[config.mk]
export PLATFORM = ihp-sg13g2
export DESIGN_NAME = timer_ctrl_flat
export DESIGN_NICKNAME = d
export VERILOG_FILES = /design/src/rtl/timer_ctrl_if.sv /design/src/rtl/timer_ctrl.sv /design/src/flat_wrapper.sv
export SDC_FILE = /design/constraint.sdc
export NUM_CORES = 1
export LEC_CHECK = 0
export ABC_AREA = 1
export CORE_MARGIN = 24
export CORE_UTILIZATION = 45
export DETAILED_ROUTE_END_ITERATION = 8
export DONT_BUFFER_PORTS = 1
export PLACE_DENSITY = 0.6
export SKIP_CTS_REPAIR_TIMING = 1
export SLEW_MARGIN = 20
export SYNTH_ARGS = -nofsm -noshare
export SYNTH_HDL_FRONTEND = slang
export SYNTH_SLANG_ARGS = --single-unit
[constraint.sdc]
create_clock -name clk -period 1.38 [get_ports clk]
set_input_delay 0.207 -clock clk [delete_from_list [all_inputs] [get_ports clk]]
set_output_delay 0.207 -clock clk [all_outputs]
set_load 0.005 [all_outputs]
[src/rtl/timer_ctrl_if.sv]
// Bus between timer_ctrl and its controller/downstream counter.
// Optional pause input exists only when TIMER_CTRL_PAUSE_EN is defined.
interface timer_ctrl_if;
   // start/stop/irq_ack are single-cycle pulses sampled at the rising edge; no
   // ready is returned: start is accepted only in IDLE/DONE, stop always wins.
   logic       start;
   logic       stop;
   logic       mode;
   logic [7:0] presc;
   logic [7:0] wrap_target;
   logic       overflow;
   logic       irq_ack;
`ifdef TIMER_CTRL_PAUSE_EN
   logic       pause;
`endif
   logic       count_en;
   logic       count_clr;
   logic       irq;
   logic       busy;
   logic [7:0] wrap_cnt;
   logic [1:0] state_dbg;

   modport master (
`ifdef TIMER_CTRL_PAUSE_EN
      output pause,
`endif
      output start, stop, mode, presc, wrap_target, overflow, irq_ack,
      input  count_en, count_clr, irq, busy, wrap_cnt, state_dbg
   );

   modport slave (
`ifdef TIMER_CTRL_PAUSE_EN
      input  pause,
`endif
      input  start, stop, mode, presc, wrap_target, overflow, irq_ack,
      output count_en, count_clr, irq, busy, wrap_cnt, state_dbg
   );
endinterface

[src/rtl/timer_ctrl.sv]
// Prescaled run controller for an external 8-bit counter; counts wraps per period.
// Optional feature macro: TIMER_CTRL_PAUSE_EN (adds a registered pause input).
module timer_ctrl (
   input logic         clk,
   input logic         rst,
   timer_ctrl_if.slave bus
);
   typedef enum logic [1:0] {
      IDLE  = 2'd0,
      CLEAR = 2'd1,
      RUN   = 2'd2,
      DONE  = 2'd3
   } state_t;

   state_t     state_q, state_d;
   logic       mode_q, mode_d;
   logic [7:0] presc_q, presc_d;
   logic [7:0] wrap_tgt_q, wrap_tgt_d;
   logic [7:0] pcnt_q, pcnt_d;
   logic [7:0] wrap_cnt_q, wrap_cnt_d;
   logic       irq_q, irq_d;
   logic       frozen;
   logic       count_en;
   logic       wrap_ev;
   logic       period_end;

`ifdef TIMER_CTRL_PAUSE_EN
   // Pause is registered so no output depends combinationally on an input.
   logic pause_q, pause_d;
   assign pause_d = bus.pause;
   assign frozen  = pause_q;

   always_ff @(posedge clk) begin
      if (rst) pause_q <= 1'b0;
      else     pause_q <= pause_d;
   end
`else
   assign frozen = 1'b0;
`endif

   always_ff @(posedge clk) begin
      if (rst) begin
         state_q    <= IDLE;
         mode_q     <= 1'b0;
         presc_q    <= 8'd0;
         wrap_tgt_q <= 8'd0;
         pcnt_q     <= 8'd0;
         wrap_cnt_q <= 8'd0;
         irq_q      <= 1'b0;
      end else begin
         state_q    <= state_d;
         mode_q     <= mode_d;
         presc_q    <= presc_d;
         wrap_tgt_q <= wrap_tgt_d;
         pcnt_q     <= pcnt_d;
         wrap_cnt_q <= wrap_cnt_d;
         irq_q      <= irq_d;
      end
   end

   always_comb begin
      count_en   = (state_q == RUN) && !frozen && (pcnt_q == presc_q);
      wrap_ev    = count_en && bus.overflow;
      period_end = wrap_ev && (wrap_cnt_q == wrap_tgt_q);
      state_d    = state_q;
      mode_d     = mode_q;
      presc_d    = presc_q;
      wrap_tgt_d = wrap_tgt_q;
      pcnt_d     = pcnt_q;
      wrap_cnt_d = wrap_cnt_q;
      irq_d      = irq_q && !bus.irq_ack;
      case (state_q)
         IDLE, DONE: begin
            if (bus.start && !bus.stop) begin
               state_d    = CLEAR;
               mode_d     = bus.mode;
               presc_d    = bus.presc;
               wrap_tgt_d = bus.wrap_target;
               pcnt_d     = 8'd0;
               wrap_cnt_d = 8'd0;
            end
         end
         CLEAR: begin
            state_d = bus.stop ? IDLE : RUN;
         end
         RUN: begin
            if (bus.stop) begin
               state_d = IDLE;
            end else if (!frozen) begin
               pcnt_d = count_en ? 8'd0 : pcnt_q + 8'd1;
               if (period_end) begin
                  irq_d = 1'b1;
                  if (mode_q) wrap_cnt_d = 8'd0;
                  else        state_d    = DONE;
               end else if (wrap_ev) begin
                  wrap_cnt_d = wrap_cnt_q + 8'd1;
               end
            end
         end
         default: state_d = IDLE;
      endcase
   end

   assign bus.count_en  = count_en;
   assign bus.count_clr = (state_q == CLEAR);
   assign bus.busy      = (state_q == CLEAR) || (state_q == RUN);
   assign bus.irq       = irq_q;
   assign bus.wrap_cnt  = wrap_cnt_q;
   assign bus.state_dbg = state_q;
endmodule
[src/flat_wrapper.sv]
// flat-port wrapper written by rule: the top's interface ports become plain ports
module timer_ctrl_flat 
  (clk, rst, bus_start, bus_stop, bus_mode, bus_presc, bus_wrap_target, bus_overflow, bus_irq_ack, bus_count_en, bus_count_clr, bus_irq, bus_busy, bus_wrap_cnt, bus_state_dbg);
  timer_ctrl_if bus_i ();
  input logic clk;
  input logic rst;
  input wire logic [$bits(bus_i.start)-1:0] bus_start;
  input wire logic [$bits(bus_i.stop)-1:0] bus_stop;
  input wire logic [$bits(bus_i.mode)-1:0] bus_mode;
  input wire logic [$bits(bus_i.presc)-1:0] bus_presc;
  input wire logic [$bits(bus_i.wrap_target)-1:0] bus_wrap_target;
  input wire logic [$bits(bus_i.overflow)-1:0] bus_overflow;
  input wire logic [$bits(bus_i.irq_ack)-1:0] bus_irq_ack;
  output wire logic [$bits(bus_i.count_en)-1:0] bus_count_en;
  output wire logic [$bits(bus_i.count_clr)-1:0] bus_count_clr;
  output wire logic [$bits(bus_i.irq)-1:0] bus_irq;
  output wire logic [$bits(bus_i.busy)-1:0] bus_busy;
  output wire logic [$bits(bus_i.wrap_cnt)-1:0] bus_wrap_cnt;
  output wire logic [$bits(bus_i.state_dbg)-1:0] bus_state_dbg;
  assign bus_i.start = bus_start;
  assign bus_i.stop = bus_stop;
  assign bus_i.mode = bus_mode;
  assign bus_i.presc = bus_presc;
  assign bus_i.wrap_target = bus_wrap_target;
  assign bus_i.overflow = bus_overflow;
  assign bus_i.irq_ack = bus_irq_ack;
  assign bus_count_en = bus_i.count_en;
  assign bus_count_clr = bus_i.count_clr;
  assign bus_irq = bus_i.irq;
  assign bus_busy = bus_i.busy;
  assign bus_wrap_cnt = bus_i.wrap_cnt;
  assign bus_state_dbg = bus_i.state_dbg;
  timer_ctrl u_core (.clk(clk), .rst(rst), .bus(bus_i));
endmodule
Word-level counts from Yosys, hierarchy flattened
Cells that the tools add are included.
{"block": "op_classes", "n_reduce_logical": 15, "div": 0, "magnitude_cmp": 0, "multipliers": 0, "n_bitwise": 0, "n_addsub": 2, "n_mux": 18, "eq_ne": 11, "shifts": 0}
{"op": "8-bit 2-to-1 mux", "count": 7}
{"op": "8-bit case mux with 2 select lines", "count": 2}
{"op": "8-bit by 1-bit adder with 8-bit output, second input constant", "count": 2}
{"op": "8-bit == test", "count": 2}
{"op": "2-bit 2-to-1 mux", "count": 5}
{"op": "3-bit by 2-bit inequality test with 1-bit output, second input constant", "count": 2}
{"op": "2-bit case mux with 3 select lines", "count": 1}
{"op": "3-bit AND reduction", "count": 2}
{"op": "1-bit logical AND", "count": 5}
{"op": "5-bit AND reduction", "count": 1}
{"op": "2-bit == test, second input constant", "count": 2}
{"op": "1-bit 2-to-1 mux", "count": 3}
{"op": "3-bit by 1-bit inequality test with 1-bit output, second input constant", "count": 1}
{"op": "3-bit inequality test, second input constant", "count": 1}
{"op": "2-bit by 1-bit == test with 1-bit output, second input constant", "count": 1}
{"op": "1-bit zero test", "count": 2}
{"op": "2-bit zero test", "count": 1}
{"op": "2-bit by 1-bit inequality test with 1-bit output, second input constant", "count": 1}
{"op": "2-bit inequality test, second input constant", "count": 1}
{"op": "2-bit AND reduction", "count": 1}
{"op": "2-bit nonzero test", "count": 1}
{"op": "2-bit OR reduction", "count": 1}
{"op": "1-bit logical OR", "count": 1}
{"block": "word_totals", "latchBits": 0, "ramBits": 0, "inputBits": 23, "out_inout_bits": 14, "register_bits": 36, "word_cells": 53, "memories": 0, "rom_bits": 0}

Depth between registers and ports, before layout
Gate-level depths: netlist (run 1).
{"block": "depth", "depth_word": 7, "depth_mapped": 13, "depth_no_buf": 12}

Worst setup path after synthesis (run 1)
Ideal clock, no wire load.
{"block": "synth_timing", "kind": "flip-flop to flip-flop", "start": "register u_core.state_q[1] (netlist: u_core.bus.state_dbg[1])", "end": "register u_core.wrap_cnt_q[4] (netlist: u_core.bus.wrap_cnt[4])", "path_stages_with_launch": 13, "n_path_buf": 1, "setup_ns": 0.120, "arrival_ns": 1.019, "t_required_ns": 1.260, "setup_slack_ns": 0.241, "period_less_slack_ns": 1.139, "path_cell_list": "dfrbpq_1 inv_2 nor2_2 inv_2 nor2_2 inv_2 a21oi_2 inv_4 a21oi_2 nand2_2 buf_8 o21ai_1 nor2_1"}
{"block": "synth_between", "elab_chain_len": 7, "elab_cells_between_ends": 16, "cone_classes": "eq/ne (6); mux (3); reduce/logical (7)"}
{"item": "start: declaration", "line_no": "timer_ctrl.sv:15", "text": "state_t state_q, state_d;"}
{"item": "start signal: assignment", "line_no": "timer_ctrl.sv:51", "text": "state_q <= state_d;"}
{"item": "2-bit == test", "line_no": "timer_ctrl.sv:62, timer_ctrl.sv:72"}
{"item": "1-bit logical AND", "line_no": "timer_ctrl.sv:62", "text": "count_en = (state_q == RUN) && !frozen && (pcnt_q == presc_q);"}
{"item": "1-bit logical AND", "line_no": "timer_ctrl.sv:63", "text": "wrap_ev = count_en && bus.overflow;"}
{"item": "1-bit logical AND", "line_no": "timer_ctrl.sv:64", "text": "period_end = wrap_ev && (wrap_cnt_q == wrap_tgt_q);"}
{"item": "8-bit 2-to-1 mux", "line_no": "timer_ctrl.sv:91", "text": "if (period_end) begin"}
{"item": "8-bit 2-to-1 mux", "line_no": "timer_ctrl.sv:87", "text": "if (bus.stop) begin"}
{"item": "8-bit case mux with 2 select lines", "line_no": "timer_ctrl.sv:72", "text": "case (state_q)"}
{"item": "end signal: assignment", "line_no": "timer_ctrl.sv:56", "text": "wrap_cnt_q <= wrap_cnt_d;"}
{"item": "end: declaration", "line_no": "timer_ctrl.sv:20", "text": "logic [7:0] wrap_cnt_q, wrap_cnt_d;"}
Parallel ways exist; a longest one is shown, timed or not. The select of a mux whose other input is x is not followed.
A chain may end at the register's enable or synchronous reset.

Worst setup path in the final report (run 1)
{"block": "layout_timing", "start": "register u_core.pcnt_q[5]", "end": "register u_core.wrap_cnt_q[2] (netlist: u_core.bus.wrap_cnt[2])"}
{"block": "layout_between", "elab_chain_len": 7, "elab_cells_between_ends": 10, "cone_classes": "eq/ne (3); mux (3); reduce/logical (4)"}
{"item": "start: declaration", "line_no": "timer_ctrl.sv:19", "text": "logic [7:0] pcnt_q, pcnt_d;"}
{"item": "start signal: assignment", "line_no": "timer_ctrl.sv:55", "text": "pcnt_q <= pcnt_d;"}
{"item": "8-bit == test (*)", "line_no": "timer_ctrl.sv:62"}
{"item": "1-bit logical AND (*)", "line_no": "timer_ctrl.sv:62"}
{"item": "1-bit logical AND (*)", "line_no": "timer_ctrl.sv:63"}
{"item": "1-bit logical AND", "line_no": "timer_ctrl.sv:64"}
{"item": "8-bit 2-to-1 mux", "line_no": "timer_ctrl.sv:91"}
{"item": "8-bit 2-to-1 mux", "line_no": "timer_ctrl.sv:87"}
{"item": "8-bit case mux with 2 select lines", "line_no": "timer_ctrl.sv:72"}
Every way passes the cells marked *; elsewhere a longest branch is shown, timed or not. The select of a mux whose other input is x is not followed.

==> reports/qor.log, run 1 <==
qor: layout.area.growth.synth_to_final 14.5%
qor: critical_path.critical_path.max_fanout 5
qor: route.detailedRoute.firstIterationViolations 113
qor: power_and_ir_drop.p_total 2.73 mW
qor: clock_network.cts_sinks 36
qor: critical_path.ff2ff_setup_slack 0.13 ns
qor: layout.fill_cells 489
qor: sta.max_freq 803 MHz
qor: sta.finalWorstPathRequiredPeriod 1.25 ns
qor: sta.hold_viol_final 0
qor: min_path.holdPathStages 1
qor: sta.fanout_violations 0
qor: critical_path.startpoint u_core.pcnt_q[5]
qor: route.drt_pass1_iterations 4
qor: clock_network.worstSkewPairLatency 0.23 ns
qor: status.outcome complete, no violations
qor: synth.postSynth.topFlopCell sg13g2_dfrbpq_1
qor: floorplanning.row_count 23
qor: route.detail-route-antenna-nets 0
qor: synth.post_synth.cell_area_avg 13.6 um^2
qor: floorplanning.die_width 140 um
qor: floorplanning.floorplan.core_area 7970 um^2
qor: critical_path.timing.critical_path.arrival 1.36 ns
qor: synth.synth-seq-cells 36
qor: global_routing.global_route.overflow_total 0
qor: critical_path.crit_path_end_kind register
qor: sta.worst_slew_pin_slew 0.204 ns
qor: floorplanning.io-pin-count 37
qor: sta.setup_viol 0
qor: sta.timing.slew.headroom 91.9%
qor: critical_path.critical_path_data_required_time 1.50 ns
qor: global_routing.number_of_global_route_vias_before_repair 1,765
qor: synth.synth_sequential_area_ratio 46.4%
qor: min_path.hp-start rst
qor: clock_network.ctsLongestPathBuffers 2
qor: power_and_ir_drop.cellLeakagePower 236 nW
qor: synth.synth-warning-count 1
qor: route.vias_per_cell 5.08
qor: route.vias 1,744
qor: critical_path.timing.critical_path.cells xnor2_1 > nand2_1 > nor2_1 > nand2_1 > nor2b_2 > nand2_1 > nand2_1 > inv_1 > a21oi_2 > nor2_2
qor: critical_path.critical_path.most_common_cell sg13g2_nand2_1
qor: placed_design.post_dp_area 4140 um^2
qor: clock_network.cts-buffers-inserted 9
qor: critical_path.timing_worst_setup_path_type register to register
qor: global_routing.first_pass_grt_wire_length 10.9 mm
qor: synth.netlist_area 3800 um^2
qor: floorplanning.floorplan.initialDensity 47.7%
qor: min_path.min_delay_worst_endpoint u_core.bus.irq
qor: clock_network.clock_tree_root sg13g2_buf_4
qor: critical_path.start_kind register
qor: clock_network.clk_pin_slew 0.04 ns
qor: clock_network.cts_tree built
qor: synth.synth_cell_types 23
qor: global_routing.grt_max_degree 9
qor: critical_path.worstReg2RegStart u_core.pcnt_q[5]
qor: power_and_ir_drop.powerDensity 627 nW/um^2
qor: critical_path.crit_path_top_delay_cell sg13g2_dfrbpq_1
qor: layout.layout.cells.non_filler 343
qor: placed_design.placement.io_buffers 0
qor: placed_design.dp.final_hpwl 5.70 mm
qor: layout.finish.instance_area 4350 um^2
qor: min_path.worst_hold_path_type primary input to register
qor: sta.fin_hold_ws 0.0274 ns
qor: layout.post_route_cells_drive_above_1_share 10.8%
qor: floorplanning.tapcell.inserted 0
qor: clock_network.maximum_level_of_the_cts_h_tree 3
qor: route.drc 0
qor: critical_path.critPathMaxStageDelay 0.24 ns
qor: route.routed_wl 7.01 mm
qor: run.maxCapViolations 0
qor: route.routed_wire_length_per_instance 20.4 um
qor: critical_path.worst_r2r_path_depth 10
qor: sta.min_period_over_period 90.2%
qor: placed_design.gpl.final_weighted_congestion 0.524
qor: critical_path.r2r-end u_core.bus.wrap_cnt[2]
qor: floorplanning.die_height 140 um
qor: placed_design.place_inst 325
qor: layout.antenna_cells_inserted 0
qor: sta.finalClockSkew 0.00688 ns
qor: floorplanning.fp.dieArea 19,600 um^2
qor: sta.drv_slew 0
qor: global_routing.globalRouteTotalUtil 5.11%
qor: power_and_ir_drop.worst_ir_drop_vdd 0.00377 V
qor: layout.num-nets-final 364
qor: global_routing.number_of_antenna_violations_at_the_first_check_in_global_routing 0
qor: synth.syn_inst 279
==> flip-flops by register name, indices dropped and copies added, names as in the netlist <==
| signal | count |
|---|---|
| u_core.bus.wrap_cnt | 8 |
| u_core.pcnt_q | 8 |
| u_core.presc_q | 8 |
| u_core.wrap_tgt_q | 8 |
| u_core.bus.state_dbg | 2 |
| u_core.bus.irq | 1 |
| u_core.mode_q | 1 |
==> cells by family (layout without fill, tap and decap cells) <==
kind of cell           Yosys count  after routing  share of synthesized area, %
AO/OA/AOI/OAI                   60             60                          15.3
flip-flops                      36             36                          46.4
other                            1             36                         0.191
XOR/XNOR                        10             10                          3.82
buffers and inverters           47             76                          7.73
AND/OR/NAND/NOR                125            125                          26.6
==> cell usage after synthesis (2+ instances only) <==
library cell	number	area (um^2)
sg13g2_a21oi_1	26	236
sg13g2_a21oi_2	6	87.1
sg13g2_buf_1	5	36.3
sg13g2_dfrbpq_1	36	1760
sg13g2_inv_1	37	201
sg13g2_inv_2	3	21.8
sg13g2_nand2_1	45	327
sg13g2_nand2_2	5	54.4
sg13g2_nand2b_1	3	27.2
sg13g2_nand3_1	7	63.5
sg13g2_nor2_1	37	269
sg13g2_nor2_2	6	65.3
sg13g2_nor2b_1	9	81.6
sg13g2_nor2b_2	2	25.4
sg13g2_nor3_1	10	90.7
sg13g2_o21ai_1	27	245
sg13g2_xnor2_1	3	43.5
sg13g2_xor2_1	7	102
==> worst max-delay path by stage <==
stage / to / cells after the start
global placement: u_core.bus.wrap_cnt[1] / 12
detailed placement: u_core.bus.wrap_cnt[2] / 11
floorplan: u_core.bus.wrap_cnt[4] / 12
finish: u_core.bus.wrap_cnt[2] / 10
global route: u_core.bus.wrap_cnt[3] / 11
CTS: u_core.bus.wrap_cnt[3] / 11
==> layout by cell type, fill, tap and decap left out <==
master,n
sg13g2_nor2_2,9
sg13g2_nand2_1,45
sg13g2_inv_2,3
sg13g2_nand2b_1,3
sg13g2_xnor2_1,3
sg13g2_buf_8,1
sg13g2_inv_4,1
sg13g2_a21o_1,1
sg13g2_tiehi,36
sg13g2_nor2_1,34
sg13g2_nor3_2,1
sg13g2_or2_1,1
sg13g2_buf_1,20
sg13g2_nor3_1,9
sg13g2_xor2_1,7
sg13g2_a21oi_2,6
sg13g2_o21ai_1,27
sg13g2_nor2b_2,2
sg13g2_buf_4,9
sg13g2_nor2b_1,9
sg13g2_dfrbpq_1,36
sg13g2_dlygate4sd3_1,1
sg13g2_nand2_2,5
sg13g2_inv_1,41
sg13g2_a21oi_1,26
sg13g2_nand3_1,7
==> layer usage <==
layer	routed length, um	track usage [%]	part of all wire (%)
Metal2	3320	11.3	47
Metal4	112	0	1.6
Metal5	0	0	0
Metal3	3580	9.31	51
==> where the power goes <==
group / switching, mW / total, mW / internal [mW]
combinational: 0.365 / 0.591 / 0.226
clock: 0.248 / 0.496 / 0.247
sequential: 0.0647 / 1.64 / 1.58
==> through the flow <==
stage	setup TNS [ns]	worst slack [ns]	utilization (%)
after floorplan	0	0.241	-
after global placement	0	0.138	51.9
after detailed placement	0	0.139	51.9
after CTS	0	0.125	53.8
after global routing	-0.0672	-0.0271	54.6
final	0	0.135	54.6
==> layout make-up <==
type / instances / area (um^2) / area share, %
Inverter: 41 / 234 / 5.38
Clock inverter: 4 / 21.8 / 0.500
Multi-Input combinational cell: 195 / 1760 / 40.4
Sequential cell: 36 / 1760 / 40.5
Tie cell: 36 / 261 / 6.00
Clock buffer: 9 / 131 / 3.00
Timing Repair Buffer: 22 / 185 / 4.25
==> critical path, delay by kind of cell, from the launching register on <==
family	cells	cell delay (ns)
compound gates	1	0.09
xor+xnor	1	0.11
simple gates	7	0.57
buf+inv	1	0.14
flops	1	0.24
Note: power is estimated with default switching activity, not from simulation.
==> run 2, diff against run 1 <==
--- a/config.mk
+++ b/config.mk
@@ -11,6 +11,7 @@
 export DETAILED_ROUTE_END_ITERATION = 8
 export DONT_BUFFER_PORTS = 1
 export PLACE_DENSITY = 0.6
+export SETUP_SLACK_MARGIN = 0.15
 export SKIP_CTS_REPAIR_TIMING = 1
 export SLEW_MARGIN = 20
 export SYNTH_ARGS = -nofsm -noshare
==> run 2 against run 1 <==
Net effect: via count rose by 0.97%; sequential share of layout area fell by 0.73 points; sequential cell count is the same; critical path depth up 1; first-iteration DRC count is 11% lower; final area is 2.7% higher; maximum frequency up 2.4%; die area is the same; register-to-register slack gained 0.03 ns; largest cell class is now multi-input combinational cells.
==> reports/qor.log, run 2 (same netlist as run 1, synthesis figures left out) <==
qor: status.outcome complete, no violations
qor: floorplanning.io-pin-count 37
qor: clock_network.clk_pin_slew 0.04 ns
qor: power_and_ir_drop.cellLeakagePower 232 nW
qor: floorplanning.die_width 140 um
qor: route.detailedRoute.firstIterationViolations 101
qor: sta.hold_viol_final 0
qor: power_and_ir_drop.powerDensity 621 nW/um^2
qor: min_path.holdPathStages 1
qor: route.vias_per_cell 5.05
qor: clock_network.cts_sinks 36
qor: clock_network.maximum_level_of_the_cts_h_tree 3
qor: global_routing.grt_max_degree 9
qor: placed_design.dp.final_hpwl 5.70 mm
qor: layout.layout.cells.non_filler 349
qor: critical_path.critical_path.max_fanout 5
qor: layout.num-nets-final 370
qor: layout.antenna_cells_inserted 0
qor: layout.finish.instance_area 4470 um^2
qor: route.vias 1,761
qor: clock_network.cts_tree built
qor: critical_path.worstReg2RegStart u_core.pcnt_q[6]
qor: min_path.min_delay_worst_endpoint u_core.bus.irq
qor: floorplanning.row_count 23
qor: critical_path.r2r-end u_core.bus.wrap_cnt[4]
qor: critical_path.ff2ff_setup_slack 0.16 ns
qor: floorplanning.floorplan.core_area 7970 um^2
qor: floorplanning.tapcell.inserted 0
qor: critical_path.timing_worst_setup_path_type register to register
qor: clock_network.ctsLongestPathBuffers 2
qor: sta.timing.setup.tns 0 ns
qor: route.routed_wl 7.12 mm
qor: global_routing.first_pass_grt_wire_length 10.9 mm
qor: floorplanning.fp.dieArea 19,600 um^2
qor: layout.post_route_cells_drive_above_1_share 17.5%
qor: sta.finalClockSkew 0.00633 ns
qor: min_path.hp-start rst
qor: run.maxCapViolations 0
qor: sta.min_period_over_period 88.1%
qor: global_routing.number_of_antenna_violations_at_the_first_check_in_global_routing 0
qor: sta.timing.slew.headroom 92.1%
qor: placed_design.gpl.final_weighted_congestion 0.524
qor: floorplanning.die_height 140 um
qor: route.drc 0
qor: critical_path.start_kind register
qor: clock_network.worstSkewPairLatency 0.23 ns
qor: route.drt_pass1_iterations 4
qor: min_path.worst_hold_path_type primary input to register
qor: sta.max_freq 823 MHz
qor: floorplanning.floorplan.initialDensity 47.7%
qor: layout.mostFrequentLayoutCells 42 x sg13g2_nand2_1, 38 x sg13g2_inv_1, 36 x sg13g2_tiehi
qor: sta.setup_viol 0
qor: clock_network.cts-buffers-inserted 9
qor: sta.worst_slew_pin_slew 0.197 ns
qor: critical_path.critical_path_data_required_time 1.49 ns
qor: sta.grt_setup_unrepaired yes
qor: global_routing.globalRouteTotalUtil 5.11%
qor: placed_design.placement.io_buffers 0
qor: critical_path.crit_path_end_kind register
qor: placed_design.post_dp_area 4140 um^2
qor: layout.fill_cells 479
qor: route.detail-route-antenna-nets 0
qor: sta.finalWorstPathRequiredPeriod 1.22 ns
qor: placed_design.place_inst 325
qor: sta.drv_slew 0
qor: clock_network.clock_tree_root sg13g2_buf_4
qor: power_and_ir_drop.worst_ir_drop_vdd 0.00631 V
qor: critical_path.timing.critical_path.arrival 1.33 ns
qor: critical_path.worst_r2r_path_depth 11
qor: sta.fanout_violations 0
qor: route.routed_wire_length_per_instance 20.4 um
qor: global_routing.number_of_global_route_vias_before_repair 1,765
qor: layout.area.growth.synth_to_final 17.5%
qor: global_routing.global_route.overflow_total 0
qor: layout.most_common_cell_after_layout_fill_and_taps_aside sg13g2_nand2_1
## run 2: changes by cell type in the layout (fill, tap and decap cells not counted), sizes merged
| cell | delta |
|---|---|
| buf | +6 |
## run 2: per-stage QoR
step	util, %	total power, mW	hold slack [ns]	worst slack (ns)
2_1_floorplan	-	2.08	0.260	0.241
3_3_place_gp	51.9	2.22	0.265	0.138
3_5_place_dp	51.9	2.23	0.266	0.139
4_1_cts	53.8	2.73	0.0155	0.125
5_1_grt	56.1	2.94	0.00160	0.0524
6_report	56.1	2.78	0.0268	0.164
## run 2: layer usage
layer / track usage (%) / wire, um / vias up
Metal5: 0 / 4 / -
Metal4: 0 / 77 / 2
Metal3: 9.31 / 3580 / 9
Metal2: 11.3 / 3460 / 745
Metal1: - / - / 1005
## run 2: how the worst max path moves through the flow
stage,startpoint,cells past startpoint,endpoint,slack (ns)
2_1_floorplan,u_core.bus.state_dbg[1],12,u_core.bus.wrap_cnt[4],0.24
3_3_place_gp,u_core.bus.wrap_cnt[2],12,u_core.bus.wrap_cnt[1],0.14
3_5_place_dp,u_core.bus.wrap_cnt[2],11,u_core.bus.wrap_cnt[2],0.14
4_1_cts,u_core.bus.wrap_cnt[2],11,u_core.bus.wrap_cnt[3],0.12
5_1_grt,u_core.pcnt_q[6],11,u_core.bus.wrap_cnt[4],0.05
6_report,u_core.pcnt_q[6],11,u_core.bus.wrap_cnt[4],0.16
## run 2: report_power, final
part	switching (mW)	internal (mW)	total, mW
clock network	0.250	0.247	0.498
logic	0.383	0.247	0.630
registers	0.0651	1.58	1.65
total	0.699	2.08	2.78
## run 2: critical path, stage by stage, from the launching register on
cell,delay (ns)
sg13g2_dfrbpq_1,0.19
sg13g2_inv_1,0.07
sg13g2_nand2_1,0.05
sg13g2_nand2_1,0.11
sg13g2_nor3_2,0.14
sg13g2_nand2_1,0.09
sg13g2_nor2b_2,0.07
sg13g2_nand2_1,0.07
sg13g2_nand2_1,0.11
sg13g2_nor2b_1,0.06
sg13g2_o21ai_1,0.11
sg13g2_nor2_1,0.05
## run 2: cell type report
cell class                      count  area, um^2  share of cell area (%)
Multi-Input combinational cell    195        1810                    40.4
Inverter                           41         240                    5.36
Sequential cell                    36        1780                    39.8
Timing Repair Buffer               28         230                    5.16
Tie cell                           36         261                    5.85
Clock inverter                      4        21.8                   0.487
Clock buffer                        9         131                    2.92
==> run 3, diff against run 2 <==
--- a/config.mk
+++ b/config.mk
@@ -6,6 +6,7 @@
 export NUM_CORES = 1
 export LEC_CHECK = 0
 export ABC_AREA = 1
+export CORE_ASPECT_RATIO = 1.4
 export CORE_MARGIN = 24
 export CORE_UTILIZATION = 45
 export DETAILED_ROUTE_END_ITERATION = 8
==> run 3 against run 2 <==
Net effect: wire length grew 6.5%; final area up 3.8%; die area is 0.64% higher; clock skew down 0.0015 ns; worst hold slack got worse by 0.0046 ns; largest power group unchanged.
==> reports/qor.log, run 3 (same netlist as run 1, synthesis figures left out) <==
qor: status.outcome complete, no violations
qor: power_and_ir_drop.cellLeakagePower 233 nW
qor: min_path.holdPathStages 1
qor: sta.worst_slack 0.128 ns
qor: sta.min_period_over_period 90.7%
qor: critical_path.timing.critical_path.cells inv_2 > nor2_2 > nand2_2 > nor2b_2 > nand3_1 > nor2_1 > nand3_1 > nand2_2 > buf_2 > nand2b_1 > nand2_2 > nor2_2
qor: route.drt_pass1_iterations 4
qor: route.routed_wire_length_per_instance 20.8 um
qor: clock_network.clk_pin_slew 0.04 ns
qor: critical_path.timing_worst_setup_path_type register to register
qor: layout.antenna_cells_inserted 0
qor: global_routing.first_pass_grt_wire_length 11.2 mm
qor: sta.setup_viol 0
qor: sta.fin_hold_ws 0.0222 ns
qor: clock_network.cts_sinks 36
qor: critical_path.timing.critical_path.arrival 1.38 ns
qor: min_path.min_delay_worst_endpoint u_core.bus.irq
qor: clock_network.worstSkewPairLatency 0.23 ns
qor: clock_network.ctsLongestPathBuffers 2
qor: route.metal4_wirelength 304 um
qor: floorplanning.die_width 126 um
qor: global_routing.global_route.overflow_total 0
qor: critical_path.worstReg2RegStart u_core.bus.state_dbg[1]
qor: sta.finalWorstPathRequiredPeriod 1.25 ns
qor: floorplanning.row_count 28
qor: global_routing.globalRouteTotalUtil 5.47%
qor: sta.worst_slew_pin_slew 0.159 ns
qor: placed_design.placement.io_buffers 0
qor: placed_design.dp.final_hpwl 5.97 mm
qor: placed_design.place_inst 331
qor: layout.mostFrequentLayoutCells 38 x sg13g2_nand2_1, 38 x sg13g2_inv_1, 38 x sg13g2_buf_1
qor: clock_network.maximum_level_of_the_cts_h_tree 3
qor: power_and_ir_drop.powerDensity 612 nW/um^2
qor: global_routing.number_of_antenna_violations_at_the_first_check_in_global_routing 0
qor: power_and_ir_drop.worst_ir_drop_vdd 0.00560 V
qor: clock_network.clock_tree_root sg13g2_buf_4
qor: floorplanning.io-pin-count 37
qor: floorplanning.die_height 157 um
qor: critical_path.critPathMaxStageDelay 0.19 ns
qor: placed_design.gpl.final_weighted_congestion 0.498
qor: critical_path.critical_path.most_common_cell sg13g2_nand2_2
qor: floorplanning.fp.dieArea 19,700 um^2
qor: clock_network.cts_tree built
qor: layout.layout.cells.non_filler 364
qor: sta.hold_viol_final 0
qor: route.detail-route-antenna-nets 0
qor: power_and_ir_drop.p_total 2.84 mW
qor: sta.grt_setup_unrepaired yes
qor: run.maxCapViolations 0
qor: layout.post_route_cells_drive_above_1_share 19.8%
qor: placed_design.preCtsSetupSlack 0.0516 ns
qor: floorplanning.tapcell.inserted 0
qor: sta.timing.slew.headroom 93.7%
qor: floorplanning.floorplan.initialDensity 46.5%
qor: sta.timing.setup.tns 0 ns
qor: route.drc 0
qor: route.detailedRoute.firstIterationViolations 105
qor: global_routing.grt_max_degree 9
qor: min_path.hp-start rst
qor: route.routed_wl 7.58 mm
qor: floorplanning.floorplan.core_area 8180 um^2
qor: critical_path.crit_path_top_delay_cell sg13g2_dfrbpq_1
qor: sta.drv_slew 0
qor: layout.num-nets-final 385
qor: layout.fill_cells 497
qor: critical_path.crit_path_end_kind register
qor: critical_path.critical_path.max_fanout 6
qor: critical_path.r2r-end u_core.bus.wrap_cnt[1]
qor: sta.finalClockSkew 0.00484 ns
qor: sta.max_freq 799 MHz
qor: critical_path.startpoint u_core.bus.state_dbg[1]
qor: layout.area.growth.synth_to_final 22.0%
qor: critical_path.ff2ff_setup_slack 0.13 ns
qor: route.vias_per_cell 5.24
qor: clock_network.cts-buffers-inserted 9
qor: critical_path.start_kind register
qor: critical_path.critical_path_data_required_time 1.50 ns
qor: route.route.layer.metal2.wl 4.63 mm
qor: route.metal3WireLength 2.64 mm
qor: route.vias 1,906
qor: global_routing.number_of_global_route_vias_before_repair 1,766
qor: sta.fanout_violations 0
qor: min_path.worst_hold_path_type primary input to register
qor: critical_path.worst_r2r_path_depth 12
[run 3: changes by cell type in the layout (fill, tap and decap cells not counted), sizes merged]
cell / change
dlygate4sd3: -1
buf: +16
[run 3: critical path, delay by kind of cell, from the launching register on]
family,cells,cell delay [ns]
simple gates,10,0.82
buf+inv,2,0.14
flops,1,0.19
[run 3: how the worst max path moves through the flow]
stage	cells after the start	end	slack, ns
global route	12	u_core.bus.wrap_cnt[7]	0.03
floorplan	12	u_core.bus.wrap_cnt[4]	0.24
finish	12	u_core.bus.wrap_cnt[1]	0.13
global placement	11	u_core.bus.wrap_cnt[1]	0.06
detailed placement	11	u_core.bus.wrap_cnt[1]	0.05
CTS	11	u_core.bus.wrap_cnt[1]	0.04
[run 3: layout make-up]
cell class | count | area (um^2) | area share [%]
Multi-Input combinational cell | 195 | 1870 | 40.3
Sequential cell | 36 | 1770 | 38.1
Timing Repair Buffer | 43 | 350 | 7.55
Tie cell | 36 | 261 | 5.63
Inverter | 41 | 240 | 5.16
Clock buffer | 9 | 131 | 2.82
Clock inverter | 4 | 21.8 | 0.469
[run 3: through the flow]
step	area, um^2	util (%)
after global placement	4180	51.1
after floorplan	4060	-
final	4640	56.7
after CTS	4330	53.0
after detailed placement	4180	51.1
after global routing	4640	56.7
[run 3: report_power, final]
group / total (mW) / switching, mW / internal (mW)
sequential: 1.64 / 0.0589 / 1.58
combinational: 0.696 / 0.415 / 0.281
clock: 0.502 / 0.255 / 0.247
total: 2.84 / 0.729 / 2.11
[run 3: metal layers]
layer	GRT usage, %	share of wire (%)	vias up
Metal5	0	0	-
Metal4	0	4.0	0
Metal3	7.20	35	35
Metal2	15.8	61	827
Metal1	-	-	1044
